===== src/rtl/eth_csr_init_seq.sv =====
// -----------------------------------------------------------------------------
// eth_csr_init_seq
//
// Boot-time configuration sequencer. Masters the AXI4-Lite CSR port of the
// Ethernet wrapper and replays a fixed table of register writes, one at a time,
// waiting for each write response before issuing the next. The outcome is
// reported as level outputs so SoC boot logic can release the CPU or flag an
// error.
//
// Ports:
//   clk, rst          clock, asynchronous active-high reset
//   start_i           pulse; (re)launch from IDLE/DONE/ERR, ignored while busy
//   busy_o            sequence in progress
//   done_o            all writes returned OKAY (level)
//   error_o           a write returned non-OKAY or timed out (level)
//   err_idx_o         table index of the failing write
//   m_aw*, m_w*, m_b* AXI4-Lite write channels (master side)
//   m_ar*, m_r*       read channels, tied off (never used)
// -----------------------------------------------------------------------------
module eth_csr_init_seq #(
    parameter int unsigned          NUM_WR     = 4,
    parameter logic [NUM_WR*32-1:0] INIT_ADDR  = {NUM_WR{32'h0}},
    parameter logic [NUM_WR*32-1:0] INIT_DATA  = {NUM_WR{32'h0}},
    parameter bit                   AUTO_START = 1'b1,
    parameter int unsigned          TIMEOUT    = 1024,
    parameter int unsigned          ID_W       = 8
) (
    input  logic            clk,
    input  logic            rst,
    input  logic            start_i,
    output logic            busy_o,
    output logic            done_o,
    output logic            error_o,
    output logic [3:0]      err_idx_o,
    // write address channel
    output logic [ID_W-1:0] m_awid,
    output logic [31:0]     m_awaddr,
    output logic [2:0]      m_awprot,
    output logic            m_awvalid,
    input  logic            m_awready,
    // write data channel
    output logic [31:0]     m_wdata,
    output logic [3:0]      m_wstrb,
    output logic            m_wvalid,
    input  logic            m_wready,
    // write response channel
    input  logic [ID_W-1:0] m_bid,
    input  logic [1:0]      m_bresp,
    input  logic            m_bvalid,
    output logic            m_bready,
    // read channels (tied off)
    output logic [ID_W-1:0] m_arid,
    output logic [31:0]     m_araddr,
    output logic [2:0]      m_arprot,
    output logic            m_arvalid,
    input  logic            m_arready,
    input  logic [ID_W-1:0] m_rid,
    input  logic [31:0]     m_rdata,
    input  logic [1:0]      m_rresp,
    input  logic            m_rvalid,
    output logic            m_rready
);

    localparam int unsigned   TW        = (TIMEOUT > 2) ? $clog2(TIMEOUT) : 1;
    localparam logic [TW-1:0] TMO_LAST  = TW'(TIMEOUT - 1);
    localparam logic [3:0]    LAST_IDX  = 4'(NUM_WR - 1);
    localparam logic [1:0]    RESP_OKAY = 2'b00;

    typedef enum logic [2:0] {IDLE, ISSUE, RESP, DONE, ERR} state_t;

    state_t        state, state_d;
    logic [3:0]    idx, idx_d;
    logic [3:0]    err_idx, err_idx_d;
    logic [TW-1:0] tcnt, tcnt_d;
    logic          issued, issued_d;   // valids raised for the current write
    logic          aw_acc, aw_acc_d;   // AW beat of the current write accepted
    logic          w_acc, w_acc_d;     // W beat of the current write accepted
    logic          awvalid, awvalid_d;
    logic          wvalid, wvalid_d;
    logic          bready, bready_d;
    logic          launch_pend;        // high only on the first cycle after reset

    logic aw_hs, w_hs, b_hs, tmo;

    assign aw_hs = awvalid & m_awready;
    assign w_hs  = wvalid & m_wready;
    assign b_hs  = bready & m_bvalid;
    assign tmo   = (tcnt == TMO_LAST);

    // NOTE: state registers use non-blocking assignments so every flop samples
    // the pre-edge values of its peers regardless of evaluation order.
    always_ff @(posedge clk or posedge rst) begin
        if (rst) begin
            state       <= IDLE;
            idx         <= '0;
            err_idx     <= '0;
            tcnt        <= '0;
            issued      <= 1'b0;
            aw_acc      <= 1'b0;
            w_acc       <= 1'b0;
            awvalid     <= 1'b0;
            wvalid      <= 1'b0;
            bready      <= 1'b0;
            launch_pend <= AUTO_START;
        end else begin
            state       <= state_d;
            idx         <= idx_d;
            err_idx     <= err_idx_d;
            tcnt        <= tcnt_d;
            issued      <= issued_d;
            aw_acc      <= aw_acc_d;
            w_acc       <= w_acc_d;
            awvalid     <= awvalid_d;
            wvalid      <= wvalid_d;
            bready      <= bready_d;
            launch_pend <= 1'b0;
        end
    end

    always_comb begin
        // NOTE: every signal driven here gets a default first; any path that
        // skipped an assignment would otherwise infer a latch.
        state_d   = state;
        idx_d     = idx;
        err_idx_d = err_idx;
        tcnt_d    = tcnt;
        issued_d  = issued;
        aw_acc_d  = aw_acc;
        w_acc_d   = w_acc;
        awvalid_d = awvalid;
        wvalid_d  = wvalid;
        bready_d  = bready;

        unique case (state)
            IDLE, DONE, ERR: begin
                // launch_pend can only be set while still in IDLE
                if (start_i || launch_pend) begin
                    state_d   = ISSUE;
                    idx_d     = '0;
                    err_idx_d = '0;
                    tcnt_d    = '0;
                    issued_d  = 1'b0;
                    aw_acc_d  = 1'b0;
                    w_acc_d   = 1'b0;
                end
            end

            ISSUE: begin
                if (aw_hs) begin
                    awvalid_d = 1'b0;
                    aw_acc_d  = 1'b1;
                end
                if (w_hs) begin
                    wvalid_d = 1'b0;
                    w_acc_d  = 1'b1;
                end
                if (!issued) begin
                    // First ISSUE cycle is the bus gap; the timeout window
                    // opens only once the valids are up.
                    issued_d  = 1'b1;
                    awvalid_d = 1'b1;
                    wvalid_d  = 1'b1;
                end else if (tmo) begin
                    state_d   = ERR;
                    err_idx_d = idx;
                    awvalid_d = 1'b0;
                    wvalid_d  = 1'b0;
                end else begin
                    tcnt_d = tcnt + 1'b1;
                    if ((aw_acc || aw_hs) && (w_acc || w_hs)) begin
                        state_d  = RESP;
                        bready_d = 1'b1;
                    end
                end
            end

            RESP: begin
                // a response landing on the timeout cycle wins over the abort
                if (b_hs) begin
                    bready_d = 1'b0;
                    if (m_bresp != RESP_OKAY) begin
                        state_d   = ERR;
                        err_idx_d = idx;
                    end else if (idx == LAST_IDX) begin
                        state_d = DONE;
                    end else begin
                        state_d  = ISSUE;
                        idx_d    = idx + 4'd1;
                        tcnt_d   = '0;
                        issued_d = 1'b0;
                        aw_acc_d = 1'b0;
                        w_acc_d  = 1'b0;
                    end
                end else if (tmo) begin
                    state_d   = ERR;
                    err_idx_d = idx;
                    bready_d  = 1'b0;
                end else begin
                    tcnt_d = tcnt + 1'b1;
                end
            end

            default: state_d = IDLE;
        endcase
    end

    // idx is frozen while a write is outstanding, so address and data are
    // stable for as long as their valids are high.
    assign m_awaddr  = INIT_ADDR[idx*32 +: 32];
    assign m_wdata   = INIT_DATA[idx*32 +: 32];
    assign m_awid    = '0;
    assign m_awprot  = 3'b000;
    assign m_awvalid = awvalid;
    assign m_wstrb   = 4'hF;
    assign m_wvalid  = wvalid;
    assign m_bready  = bready;

    assign m_arid    = '0;
    assign m_araddr  = '0;
    assign m_arprot  = 3'b000;
    assign m_arvalid = 1'b0;
    assign m_rready  = 1'b1;

    assign busy_o    = (state == ISSUE) || (state == RESP);
    assign done_o    = (state == DONE);
    assign error_o   = (state == ERR);
    assign err_idx_o = err_idx;

    // Response ID and the whole read path carry nothing this block needs.
    logic unused_inputs;
    assign unused_inputs = ^{m_bid, m_arready, m_rid, m_rdata, m_rresp, m_rvalid};

endmodule


===== config.mk =====
export PLATFORM = ihp-sg13g2
export DESIGN_NAME = eth_csr_init_seq
export DESIGN_NICKNAME = d
export VERILOG_FILES = /design/src/rtl/eth_csr_init_seq.sv
export SDC_FILE = /design/constraint.sdc
export NUM_CORES = 1
export LEC_CHECK = 0
export ABC_AREA = 1
export BUFFER_PORTS_ARGS = -buffer_cell sg13g2_buf_4
export CAP_MARGIN = 0
export CORE_MARGIN = 25
export CORE_UTILIZATION = 25
export CTS_BUF_LIST = sg13g2_buf_8
export DETAILED_ROUTE_END_ITERATION = 6
export GPL_TIMING_DRIVEN = 0
export PLACE_DENSITY = 0.5
export SYNTH_ARGS = -nofsm -noshare
export SYNTH_HDL_FRONTEND = slang
export SYNTH_SLANG_ARGS = --single-unit

===== constraint.sdc =====
create_clock -name clk -period 2.7 [get_ports clk]
set_clock_uncertainty 0.2 [all_clocks]
set_input_delay 0.135 -clock clk [delete_from_list [all_inputs] [get_ports clk]]
set_output_delay 0.135 -clock clk [all_outputs]
set_load 0.01 [all_outputs]

# == Word level (Yosys, flattened, before mapping) ==
# Index checks and enable logic that the tools add are counted.
# classes
add_sub_neg,2
mul,0
n_div,0
order_cmp,0
n_eq_ne,22
n_shift,1
mux,47
bitwise_logic,3
n_reduce_logical,21
# ops
cell,count
"128-bit by 10-bit indexed part select with 32-bit output, first input constant",1
10-bit 2-to-1 mux,6
4-bit 2-to-1 mux,8
10-bit one-hot mux with 3 select lines,1
3-bit 2-to-1 mux,7
5-bit AND reduction,4
"2-bit != test, second input constant",9
1-bit 2-to-1 mux,17
"3-bit != test, second input constant",5
4-bit one-hot mux with 3 select lines,1
6-bit AND reduction,2
"10-bit by 1-bit adder with 10-bit output, second input constant",1
"10-bit == test, second input constant",1
1-bit one-hot mux with 3 select lines,3
3-bit one-hot mux with 3 select lines,1
4-bit one-hot mux with 2 select lines,1
4-bit AND reduction,2
"3-bit by 2-bit == test with 1-bit output, second input constant",2
"3-bit by 1-bit != test with 1-bit output, second input constant",2
2-bit nonzero test,3
"4-bit by 1-bit adder with 4-bit output, second input constant",1
"4-bit by 2-bit == test with 1-bit output, second input constant",1
1-bit logical OR,4
2-bit AND reduction,2
9 further kinds,11
# word_totals
ff_bits,28
latchBits,0
ramBits,0
rom_bits,0
output_inout_bits,134
mem_count,0

# == Longest topological paths before layout ==
# Gate-level depths: netlist (run 1).
# logic_depth
ltp_word,7
ltp_mapped,11
ltp_nobuf,11

# == Worst setup path after synthesis (run 1) ==
# OpenSTA, ideal clock, no wires.
# synth_timing
path_kind,flip-flop to flip-flop
startpoint,register tcnt[0]
endpoint,register err_idx[0] (netlist: err_idx_o[0])
arrival_ps,959
slack_ps,1420
stages_incl_launch_ff,10
synth_period_minus_slack_ps,1280
cell_sequence,dfrbpq_1 nand2_2 nor3_2 nand3_1 nor2b_2 nand2_2 nand2_1 nand2_2 nand2_1 nand2_1
# synth_between
elab_chain_cells,4
# synth_lines
item,line,source
start: declaration,74,"logic [TW-1:0] tcnt, tcnt_d;"
start signal: assignment,109,tcnt <= tcnt_d;
10-bit == test *,88,assign tmo = (tcnt == TMO_LAST);
4-bit 2-to-1 mux *,--,
4-bit 2-to-1 mux (on tied branches),--,
4-bit one-hot mux with 3 select lines *,--,
end signal: assignment,108,err_idx <= err_idx_d;
end: declaration,73,"logic [3:0] err_idx, err_idx_d;"
# Every way passes the cells marked *; elsewhere a longest branch is shown, timed or not. The select of a mux whose other input is x is not followed.
# A chain may end at the register's enable or synchronous reset.

# == Final worst setup path (run 1) ==
# layout_timing
startpoint,register state[2]
endpoint,register tcnt[1]
# layout_between
elab_chain_cells,4
# layout_lines
item,line,source
start: declaration,71,"state_t state, state_d;"
start signal: assignment,106,state <= state_d;
"3-bit by 2-bit == test with 1-bit output, or another cell as far along",134,unique case (state)
3-bit OR reduction,134,
2-bit != test (no source line) / 3-bit nonzero test (equally long branches),--,
5-bit AND reduction (no source line),--,
# Parallel ways exist; a longest one is shown, timed or not.

==> results.cfg, run 1 <==
[status]
status = finished, final reports clean

[timing]
grt_setup_unrepaired = no
finalSetupViolations = 0
hold_violations = 0
drv_fanout = 0
setup_tns_ns = 0
fin_crit_ns = 1.80
worstMarginPinSlew_ns = 0.295
slew_headroom_pct = 88.3
maxSlewViolCount = 0
fin_crit_sh_pct = 66.8
fmax_ghz = 0.554

[placed_design]
dp_hpwl_um = 9020
gp_congestion = 0.564
place_area_um2 = 5020
port_buffers = 17

[cts]
cts_resized = 0
ctsHoldBuffers = 0
cts.sinks = 28
post_cts.repair.setup_buffers = 0
cts_tree = built
numCtsBuffers = 5
worstSkewPairLatency_ns = 0.15
htreeDepth = 2
path_clk_slew_ns = 0.03
root_buffer = buf_8
cts_buffer_depth = 2

[critical_path]
worstPathRequired_ns = 2.51
cp_max_fo = 8
worstPathArrival_ns = 1.62
crit_start = state[2]$_DFFE_PP0P_
worst-r2r-setup-slack_ns = 0.90
crit_type = register to register
start_kind = register
end_kind = register
r2r_start = state[2]$_DFFE_PP0P_

[global_route]
grt_use_total_pct = 4.49
grt_pass1_vias = 2013
grt-ovfl-total = 0
grt_pass1_wl_um = 15100
antenna_found_initial = 0
grt_max_degree = 9

[route]
drc = 0
vias = 2000
detail-route-antenna-nets = 0
wl_um = 10400
avgRoutedWirePerCell_um = 21.1
first_pass_iters = 4
vias_per_cell = 4.07
drt_iter0_drc = 97

[die]
taps = 0
io_pins = 194
core-area_um2 = 14900
die_h_um = 174
fp.dieW_um = 174
die_area_um2 = 30200
initial_core_util_pct = 25.7
core.rowCount = 32

[hold_path]
min_from = m_wready
hold_path_class = primary input to register

[logic_synthesis]
ys_ff_latch = 28
synth.distinct_cells = 27
syn-cell-area_um2 = 3830
syn_inst = 339
syn_area_per_cell_um2 = 11.3
synth.yosys.seq_area_share_pct = 35.8
synthFlopType = dfrbpq_1
synth_warnings = 1

[power]
irDropWorstVdd_v = 0.00697
power.internal_mw = 1.02
combPwrFrac_pct = 37.4
power_frac_seq_pct = 47.1
p_leak_nw = 627
switching_share_pct = 33.3
p_sw_mw = 0.512
power.density_nw_per_um2 = 299
clockPowerShare_pct = 15.6

[final_layout]
antenna_cells = 0
final_cell_area_um2 = 5140
area_growth_pct = 34.1
fillers = 1008
drive_gt1_share_pct = 8.35
final_nets = 553
final_common_cell = buf_1
layout_common_cells = 131 x buf_1, 119 x tielo, 59 x nand2_1

[flow_run]
maxCapViolations = 0
## Yosys cell counts (all sizes together), types with 2 or more instances
master	instances	area, µm²
buf	125	914
nand2b	6	59.9
nor2b	6	58.1
a21oi	10	96.2
o21ai	19	172
or2	2	18.1
nand4	6	65.3
nor2	17	138
nand2	64	483
inv	25	143
xnor2	2	29.0
nand3	14	127
dfrbpq	28	1370
nor3	7	78.0
a22oi	4	43.4
## worst max-delay path: stages (launching register included)
cell and delay (ns):
dfrbpq_1 0.22, inv_1 0.06, nand2_1 0.07, nor2_2 0.07, inv_2 0.04, buf_1 0.16, a21oi_1 0.10, nand2_1 0.05
nor2b_1 0.13, buf_4 0.12, buf_1 0.17, nand2_2 0.17, o21ai_1 0.11
## power by group through the flow
stage / registers, mW / logic (mW) / clock network (mW)
after floorplan: 0.721 / 0.401 / 0
after global placement: 0.729 / 0.555 / 0
after detailed placement: 0.729 / 0.571 / 0
after CTS: 0.724 / 0.571 / 0.248
after global routing: 0.732 / 0.661 / 0.260
final: 0.724 / 0.575 / 0.240
## metrics by stage
step	setup WS [ns]	utilization [%]	hold WS [ns]	total power, mW	instances
2_1_floorplan	1.42	-	0.0716	1.12	462
3_3_place_gp	1.15	33.3	0.0899	1.28	479
3_5_place_dp	0.880	33.7	0.0887	1.30	486
4_1_cts	0.858	34.5	0.0659	1.54	491
5_1_grt	0.705	34.5	0.0784	1.65	491
6_report	0.896	34.5	0.0712	1.54	491
## sequential cells by signal, indices dropped and copies added, names as in the netlist
name and flops:
err_idx_o 4, m_awvalid 1, w_acc 1, launch_pend 1
issued 1, state 3, m_wvalid 1, m_bready 1
tcnt 10, aw_acc 1, idx 4
## path summary, 6_finish.rpt
path                                                  to  depth (start not counted)
worst min register to register       tcnt[9]$_DFFE_PP0P_                          2
max in group asynchronous       err_idx_o[2]$_DFFE_PP0P_                          4
min in group asynchronous            tcnt[5]$_DFFE_PP0P_                          3
worst min-delay path                m_wvalid$_DFFE_PP0P_                          4
worst max-delay path                 tcnt[1]$_DFFE_PP0P_                         12
worst max register to register       tcnt[1]$_DFFE_PP0P_                         12
## per-layer routing
| metal | GRT usage (%) | wire length (µm) | part of all wire, % |
|---|---|---|---|
| Metal3 | 7.38 | 4620 | 45 |
| Metal2 | 10.9 | 5590 | 54 |
| Metal4 | 0 | 141 | 1.4 |
| Metal5 | 0 | 0 | 0 |
## area by class of cell
type / count / area, µm² / share of cell area (%)
multi-input combinational: 159 / 1390 / 27.0
inverter: 25 / 143 / 2.79
clock buffer: 5 / 118 / 2.29
timing repair buffer: 24 / 298 / 5.79
sequential: 28 / 1370 / 26.7
tie: 125 / 907 / 17.6
buffer: 125 / 914 / 17.8
## cell families after synthesis
logic type      synth area share, %
buf+inv                        27.6
simple gates                   27.0
flops                          35.8
other cells                   0.379
compound gates                 8.47
xor+xnor                      0.757
Note: power is estimated with default switching activity, not from simulation.
==> run 2, diff against run 1 <==
==> constraint.sdc (replaced) <==
create_clock -name clk -period 1.8 [get_ports clk]
set_clock_uncertainty 0.2 [all_clocks]
set_input_delay 0.09 -clock clk [delete_from_list [all_inputs] [get_ports clk]]
set_output_delay 0.09 -clock clk [all_outputs]
set_load 0.01 [all_outputs]
==> run 2 against run 1 <==
Worst hold slack worse by 0.045 ns. Sequential cell count stayed put. Clock-buffer cell count did not move. Design area increased by 1.1%. Via count rose by 0.45%. Power rose by 54%. Largest cell class unchanged. Critical path type unchanged. Global-route usage barely moved. Critical path depth is 1 higher. Largest power group unchanged. Worst setup slack lost 0.75 ns.
==> results.cfg, run 2 (synthesized netlist as in run 1, its figures left out) <==
[route]
vias_per_cell = 4.05
wl_metal4_um = 125
metal2_length_um = 5680
drc = 0
detail-route-antenna-nets = 0
wl_um = 10500
metal3_length_um = 4650
avgRoutedWirePerCell_um = 21.1
first_pass_iters = 4
vias = 2009
drt_iter0_drc = 98

[final_layout]
regMostFlops = tcnt
largest_reg_flops = 10
post-route-util_pct = 34.8
final_nets = 558
final_common_cell = buf_1
drive_gt1_share_pct = 8.87
antenna_cells = 0
layout_common_cells = 133 x buf_1, 119 x tielo, 59 x nand2_1
area_growth_pct = 35.6

[placed_design]
dp_hpwl_um = 9020
gp_congestion = 0.564
dp_slack_ns = -0.0203
port_buffers = 17

[timing]
fmax_ghz = 0.605
worst_slack_ns = 0.146
worstMarginPinSlew_ns = 0.268
finalSetupViolations = 0
hold_violations = 0
maxSlewViolCount = 0
fin_crit_sh_pct = 91.9
setup_tns_ns = 0
grt_setup_unrepaired = no
drv_fanout = 0
fin_crit_ns = 1.65
slew_headroom_pct = 89.3
holdWs_ns = 0.0257

[power]
power_mw = 2.37
p_leak_nw = 623
irDropWorstVdd_v = 0.0156
power.density_nw_per_um2 = 455

[critical_path]
start_kind = register
cp_max_fo = 8
worstPathRequired_ns = 1.62
cpMostUsedCell = nand2_1
cpPeakStageDelay_ns = 0.21
end_kind = register
critPathSlowestCell = dfrbpq_1
worstPathArrival_ns = 1.47
path_cells = inv_1 -> nand2_1 -> nor2_2 -> inv_2 -> buf_2 -> a21oi_1 -> nand2_1 -> nor2b_1 -> buf_4 -> buf_2 -> inv_2 -> nand2_1 -> o21ai_1
crit_type = register to register

[global_route]
antenna_found_initial = 0
grt_pass1_wl_um = 15100
grt_use_total_pct = 4.49
grt_max_degree = 9
grt_pass1_vias = 2017
grt-ovfl-total = 0

[die]
fp.dieW_um = 174
die_h_um = 174
io_pins = 194
die_area_um2 = 30200
core-area_um2 = 14900
taps = 0
initial_core_util_pct = 25.7
core.rowCount = 32

[cts]
root_buffer = buf_8
htreeDepth = 2
cts_buffer_depth = 2
cts_tree = built
cts.sinks = 28
numCtsBuffers = 5
path_clk_slew_ns = 0.03
worstSkewPairLatency_ns = 0.15

[flow_run]
maxCapViolations = 0

[hold_path]
hold_path_class = primary input to register

[status]
status = finished, final reports clean
==> run 2: critical path: cells and delay by family, from the launching register on <==
kind | cells | cell delay (ns)
AO/OA/AOI/OAI | 2 | 0.16
buffers and inverters | 6 | 0.52
flip-flops | 1 | 0.21
AND/OR/NAND/NOR | 5 | 0.45
==> run 2: timing repair <==
action | CTS | global route
hold buffers | 0 | 0
pin swaps | 1 | 1
resized for setup | 0 | 2
endpoints found under the setup margin | 7 | 13
setup buffers | 1 | 4
==> run 2: power by group <==
group	total [mW]	internal [mW]	switching [mW]
Sequential	1.08	1.02	0.0660
Clock	0.360	0.206	0.154
Combinational	0.922	0.359	0.563
Total	2.37	1.58	0.783
==> run 2: through the flow <==
stage               cells  instance area, µm²
floorplan             462                4730
global placement      479                4970
detailed placement    486                5020
CTS                   492                5170
global route          496                5200
finish                496                5200
==> run 2: layout make-up <==
cell class / instances / area [µm²]
sequential: 28 / 1370
tie: 125 / 907
buffer: 125 / 914
timing repair buffer: 29 / 354
multi-input combinational: 159 / 1390
fill: 1011 / 9720
inverter: 25 / 143
clock buffer: 5 / 118
==> run 2: layer usage <==
| layer | share of wire (%) | GRT usage (%) | up-vias |
|---|---|---|---|
| Metal2 | 54 | 11.0 | 826 |
| Metal3 | 44 | 7.38 | 25 |
| Metal4 | 1.2 | 0 | 0 |
| Metal5 | 0 | 0 | - |
| Metal1 | - | - | 1158 |
==> run 2: worst paths after layout <==
kind | from | to | slack, ns | depth (start not counted)
max | state[2]$_DFFE_PP0P_ | tcnt[0]$_DFFE_PP0P_ | 0.15 | 13
max in group asynchronous | rst | err_idx_o[2]$_DFFE_PP0P_ | 0.82 | 4
min | m_wready | m_wvalid$_DFFE_PP0P_ | 0.03 | 4
max reg2reg | state[2]$_DFFE_PP0P_ | tcnt[0]$_DFFE_PP0P_ | 0.15 | 13
min reg2reg | tcnt[9]$_DFFE_PP0P_ | tcnt[9]$_DFFE_PP0P_ | 0.09 | 2
min in group asynchronous | rst | tcnt[5]$_DFFE_PP0P_ | 0.17 | 3
==> run 3, diff against run 2 <==
--- a/config.mk
+++ b/config.mk
@@ -5,7 +5,7 @@
 export SDC_FILE = /design/constraint.sdc
 export NUM_CORES = 1
 export LEC_CHECK = 0
-export ABC_AREA = 1
+export ABC_AREA = 0
 export BUFFER_PORTS_ARGS = -buffer_cell sg13g2_buf_4
 export CAP_MARGIN = 0
 export CORE_MARGIN = 25
@@ -13,7 +13,7 @@
 export CTS_BUF_LIST = sg13g2_buf_8
 export DETAILED_ROUTE_END_ITERATION = 6
 export GPL_TIMING_DRIVEN = 0
-export PLACE_DENSITY = 0.5
+export PLACE_DENSITY = 0.49
 export SYNTH_ARGS = -nofsm -noshare
 export SYNTH_HDL_FRONTEND = slang
 export SYNTH_SLANG_ARGS = --single-unit
==> run 3 against run 2 <==
Maximum frequency increased by 1.0%. Critical path type unchanged. Synthesized area increased by 4.6%. Non-clock buffer count increased by 11. Critical endpoint is now tcnt[3]$_DFFE_PP0P_. Highest routed layer unchanged. Global-route usage increased by 0.41 points. First-iteration DRC count decreased by 4.1%. Worst hold slack got worse by 0.0079 ns. Largest power group unchanged. Clock-buffer cell count unchanged. Critical path depth decreased by 3. Sequential power increased by 4%.
==> results.cfg, run 3 <==
[status]
status = finished, final reports clean

[final_layout]
final_common_cell = buf_1
final_nets = 569
regMostFlops = tcnt
antenna_cells = 0
layout_common_cells = 137 x buf_1, 119 x tielo, 36 x o21ai_1
final_cell_area_um2 = 5440
area_growth_pct = 35.6
largest_reg_flops = 10
drive_gt1_share_pct = 8.48

[critical_path]
worstPathRequired_ns = 1.62
path_cells = buf_4 -> buf_2 -> nor2_2 -> a22oi_1 -> and2_1 -> nor2_2 -> buf_2 -> buf_2 -> a21oi_1 -> o21ai_1
end_kind = register
cpPeakStageDelay_ns = 0.17
critPathSlowestCell = dfrbpq_1
cp_max_fo = 8
cpMostUsedCell = buf_2
worstPathArrival_ns = 1.46
crit_type = register to register
start_kind = register

[timing]
maxSlewViolCount = 0
setup_tns_ns = 0
worst_slack_ns = 0.163
fmax_ghz = 0.611
worstMarginPinSlew_ns = 0.317
fin_crit_ns = 1.64
drv_fanout = 0
grt_setup_unrepaired = no
finalSetupViolations = 0
fin_crit_sh_pct = 91.0
slew_headroom_pct = 87.4
hold_violations = 0

[logic_synthesis]
syn_inst = 344
synth_comb_area_leader = buffers and inverters
ys_ff_latch = 28
synthMuxAreaShare_pct = 0.905
synth_area_leaders = dfrbpq_1 34%, buf_1 23%, o21ai_1 8.1%
synth.yosys.seq_area_share_pct = 34.2
synth_common_cells = 126 x buf_1, 36 x o21ai_1, 31 x nand2_1, 28 x dfrbpq_1, 20 x a21oi_1
yosysMostFrequentCell = buf_1
synth.distinct_cells = 31
synth_top_area_share_pct = 34.2
syn_area_per_cell_um2 = 11.7
synth_warnings = 1
yosys.area_share.simple_pct = 21.0
synth_compound_area_share_pct = 16.6
synthFlopType = dfrbpq_1
synth-xor-area-share_pct = 0
yosysTopAreaCell = dfrbpq_1
syn-cell-area_um2 = 4010

[cts]
numCtsBuffers = 5
cts.sinks = 28
cts_buffer_depth = 2
root_buffer = buf_8
cts_tree = built
worstSkewPairLatency_ns = 0.15
path_clk_slew_ns = 0.03
htreeDepth = 2

[route]
drt_iter0_drc = 94
vias = 2224
vias_per_cell = 4.39
first_pass_iters = 4
drc = 0
avgRoutedWirePerCell_um = 22.2
detail-route-antenna-nets = 0
wl_um = 11300

[hold_path]
hold_path_class = primary input to register

[die]
fp.dieW_um = 177
io_pins = 194
die_area_um2 = 31200
initial_core_util_pct = 25.6
die_h_um = 177
core.rowCount = 33
taps = 0
core-area_um2 = 15700

[placed_design]
gp_congestion = 0.580
dp_hpwl_um = 9690
place_area_um2 = 5220
dp_slack_ns = -0.0897
port_buffers = 17

[global_route]
antenna_found_initial = 0
grt_pass1_vias = 2391
grt_max_degree = 9
grt-ovfl-total = 0
grt_use_total_pct = 4.91
grt_pass1_wl_um = 17000

[power]
irDropWorstVdd_v = 0.00836
p_leak_nw = 655
power.density_nw_per_um2 = 474

[flow_run]
maxCapViolations = 0
-- run 3: cell types whose count changed in the layout (fill, tap and decap cells not counted), sizes merged, moves of 4 or more --
| cell | previous run | this run |
|---|---|---|
| a21oi | 10 | 20 |
| and2 | 1 | 6 |
| buf | 159 | 169 |
| inv | 25 | 17 |
| nand2 | 64 | 31 |
| nand3 | 14 | 8 |
| o21ai | 19 | 36 |
| or2 | 2 | 6 |
-- run 3: report_power, final --
part	internal (mW)	total, mW	switching, mW
Clock	0.205	0.354	0.148
Combinational	0.454	1.10	0.651
Sequential	1.04	1.12	0.0795
-- run 3: routing by layer --
metal	up-vias	GRT usage, %	routed length (µm)
Metal4	0	0	110
Metal5	-	0	0
Metal1	1234	-	-
Metal2	955	10.5	5270
Metal3	35	9.24	5880
-- run 3: timing repair --
| action | 4_1_cts | 5_1_grt |
|---|---|---|
| hold buffers | 1 | 0 |
| pin swaps | 1 | 1 |
| setup buffers | 2 | 5 |
| endpoints found under the setup margin | 5 | 15 |
| hold endpoints to repair | 1 | 0 |
| resized for setup | 2 | 4 |
-- run 3: layout make-up --
type                       instances  area (µm²)
fill                            1071       10200
multi-input combinational        167        1560
sequential                        28        1370
buffer                           130         985
tie                              125         907
timing repair buffer              35         408
clock buffer                       5         118
inverter                          17        92.5
-- run 3: path summary, 6_finish.rpt --
kind / start / to / slack, ns / cells after the start
worst max register to register: state[1]$_DFFE_PP0P_ / tcnt[3]$_DFFE_PP0P_ / 0.16 / 10
worst min register to register: err_idx_o[1]$_DFFE_PP0P_ / err_idx_o[1]$_DFFE_PP0P_ / 0.08 / 2
worst min-delay path: m_awready / m_awvalid$_DFFE_PP0P_ / 0.02 / 3
worst max-delay path: state[1]$_DFFE_PP0P_ / tcnt[3]$_DFFE_PP0P_ / 0.16 / 10
max in group asynchronous: rst / state[0]$_DFFE_PP0P_ / 0.99 / 4
min in group asynchronous: rst / tcnt[8]$_DFFE_PP0P_ / 0.30 / 4
-- run 3: worst max-delay path, delay by kind of cell, from the launching register on --
kind | cells | cell delay [ns]
flip-flops | 1 | 0.17
buffers and inverters | 4 | 0.41
AO/OA/AOI/OAI | 3 | 0.33
AND/OR/NAND/NOR | 3 | 0.38
-- run 3: through the flow --
step	hold slack, ns	util (%)	instances	total power [mW]
2_1_floorplan	0.0286	-	467	1.82
3_3_place_gp	0.0746	32.8	484	2.12
3_5_place_dp	0.0770	33.3	494	2.15
4_1_cts	0.0115	34.3	502	2.54
5_1_grt	0.0368	34.7	507	2.78
6_report	0.0178	34.7	507	2.58
-- run 3: logic make-up after synthesis --
kind of cell / after synthesis
AO/OA/AOI/OAI: 69
buffers and inverters: 147
other: 2
multiplexers: 2
flip-flops: 28
AND/OR/NAND/NOR: 96
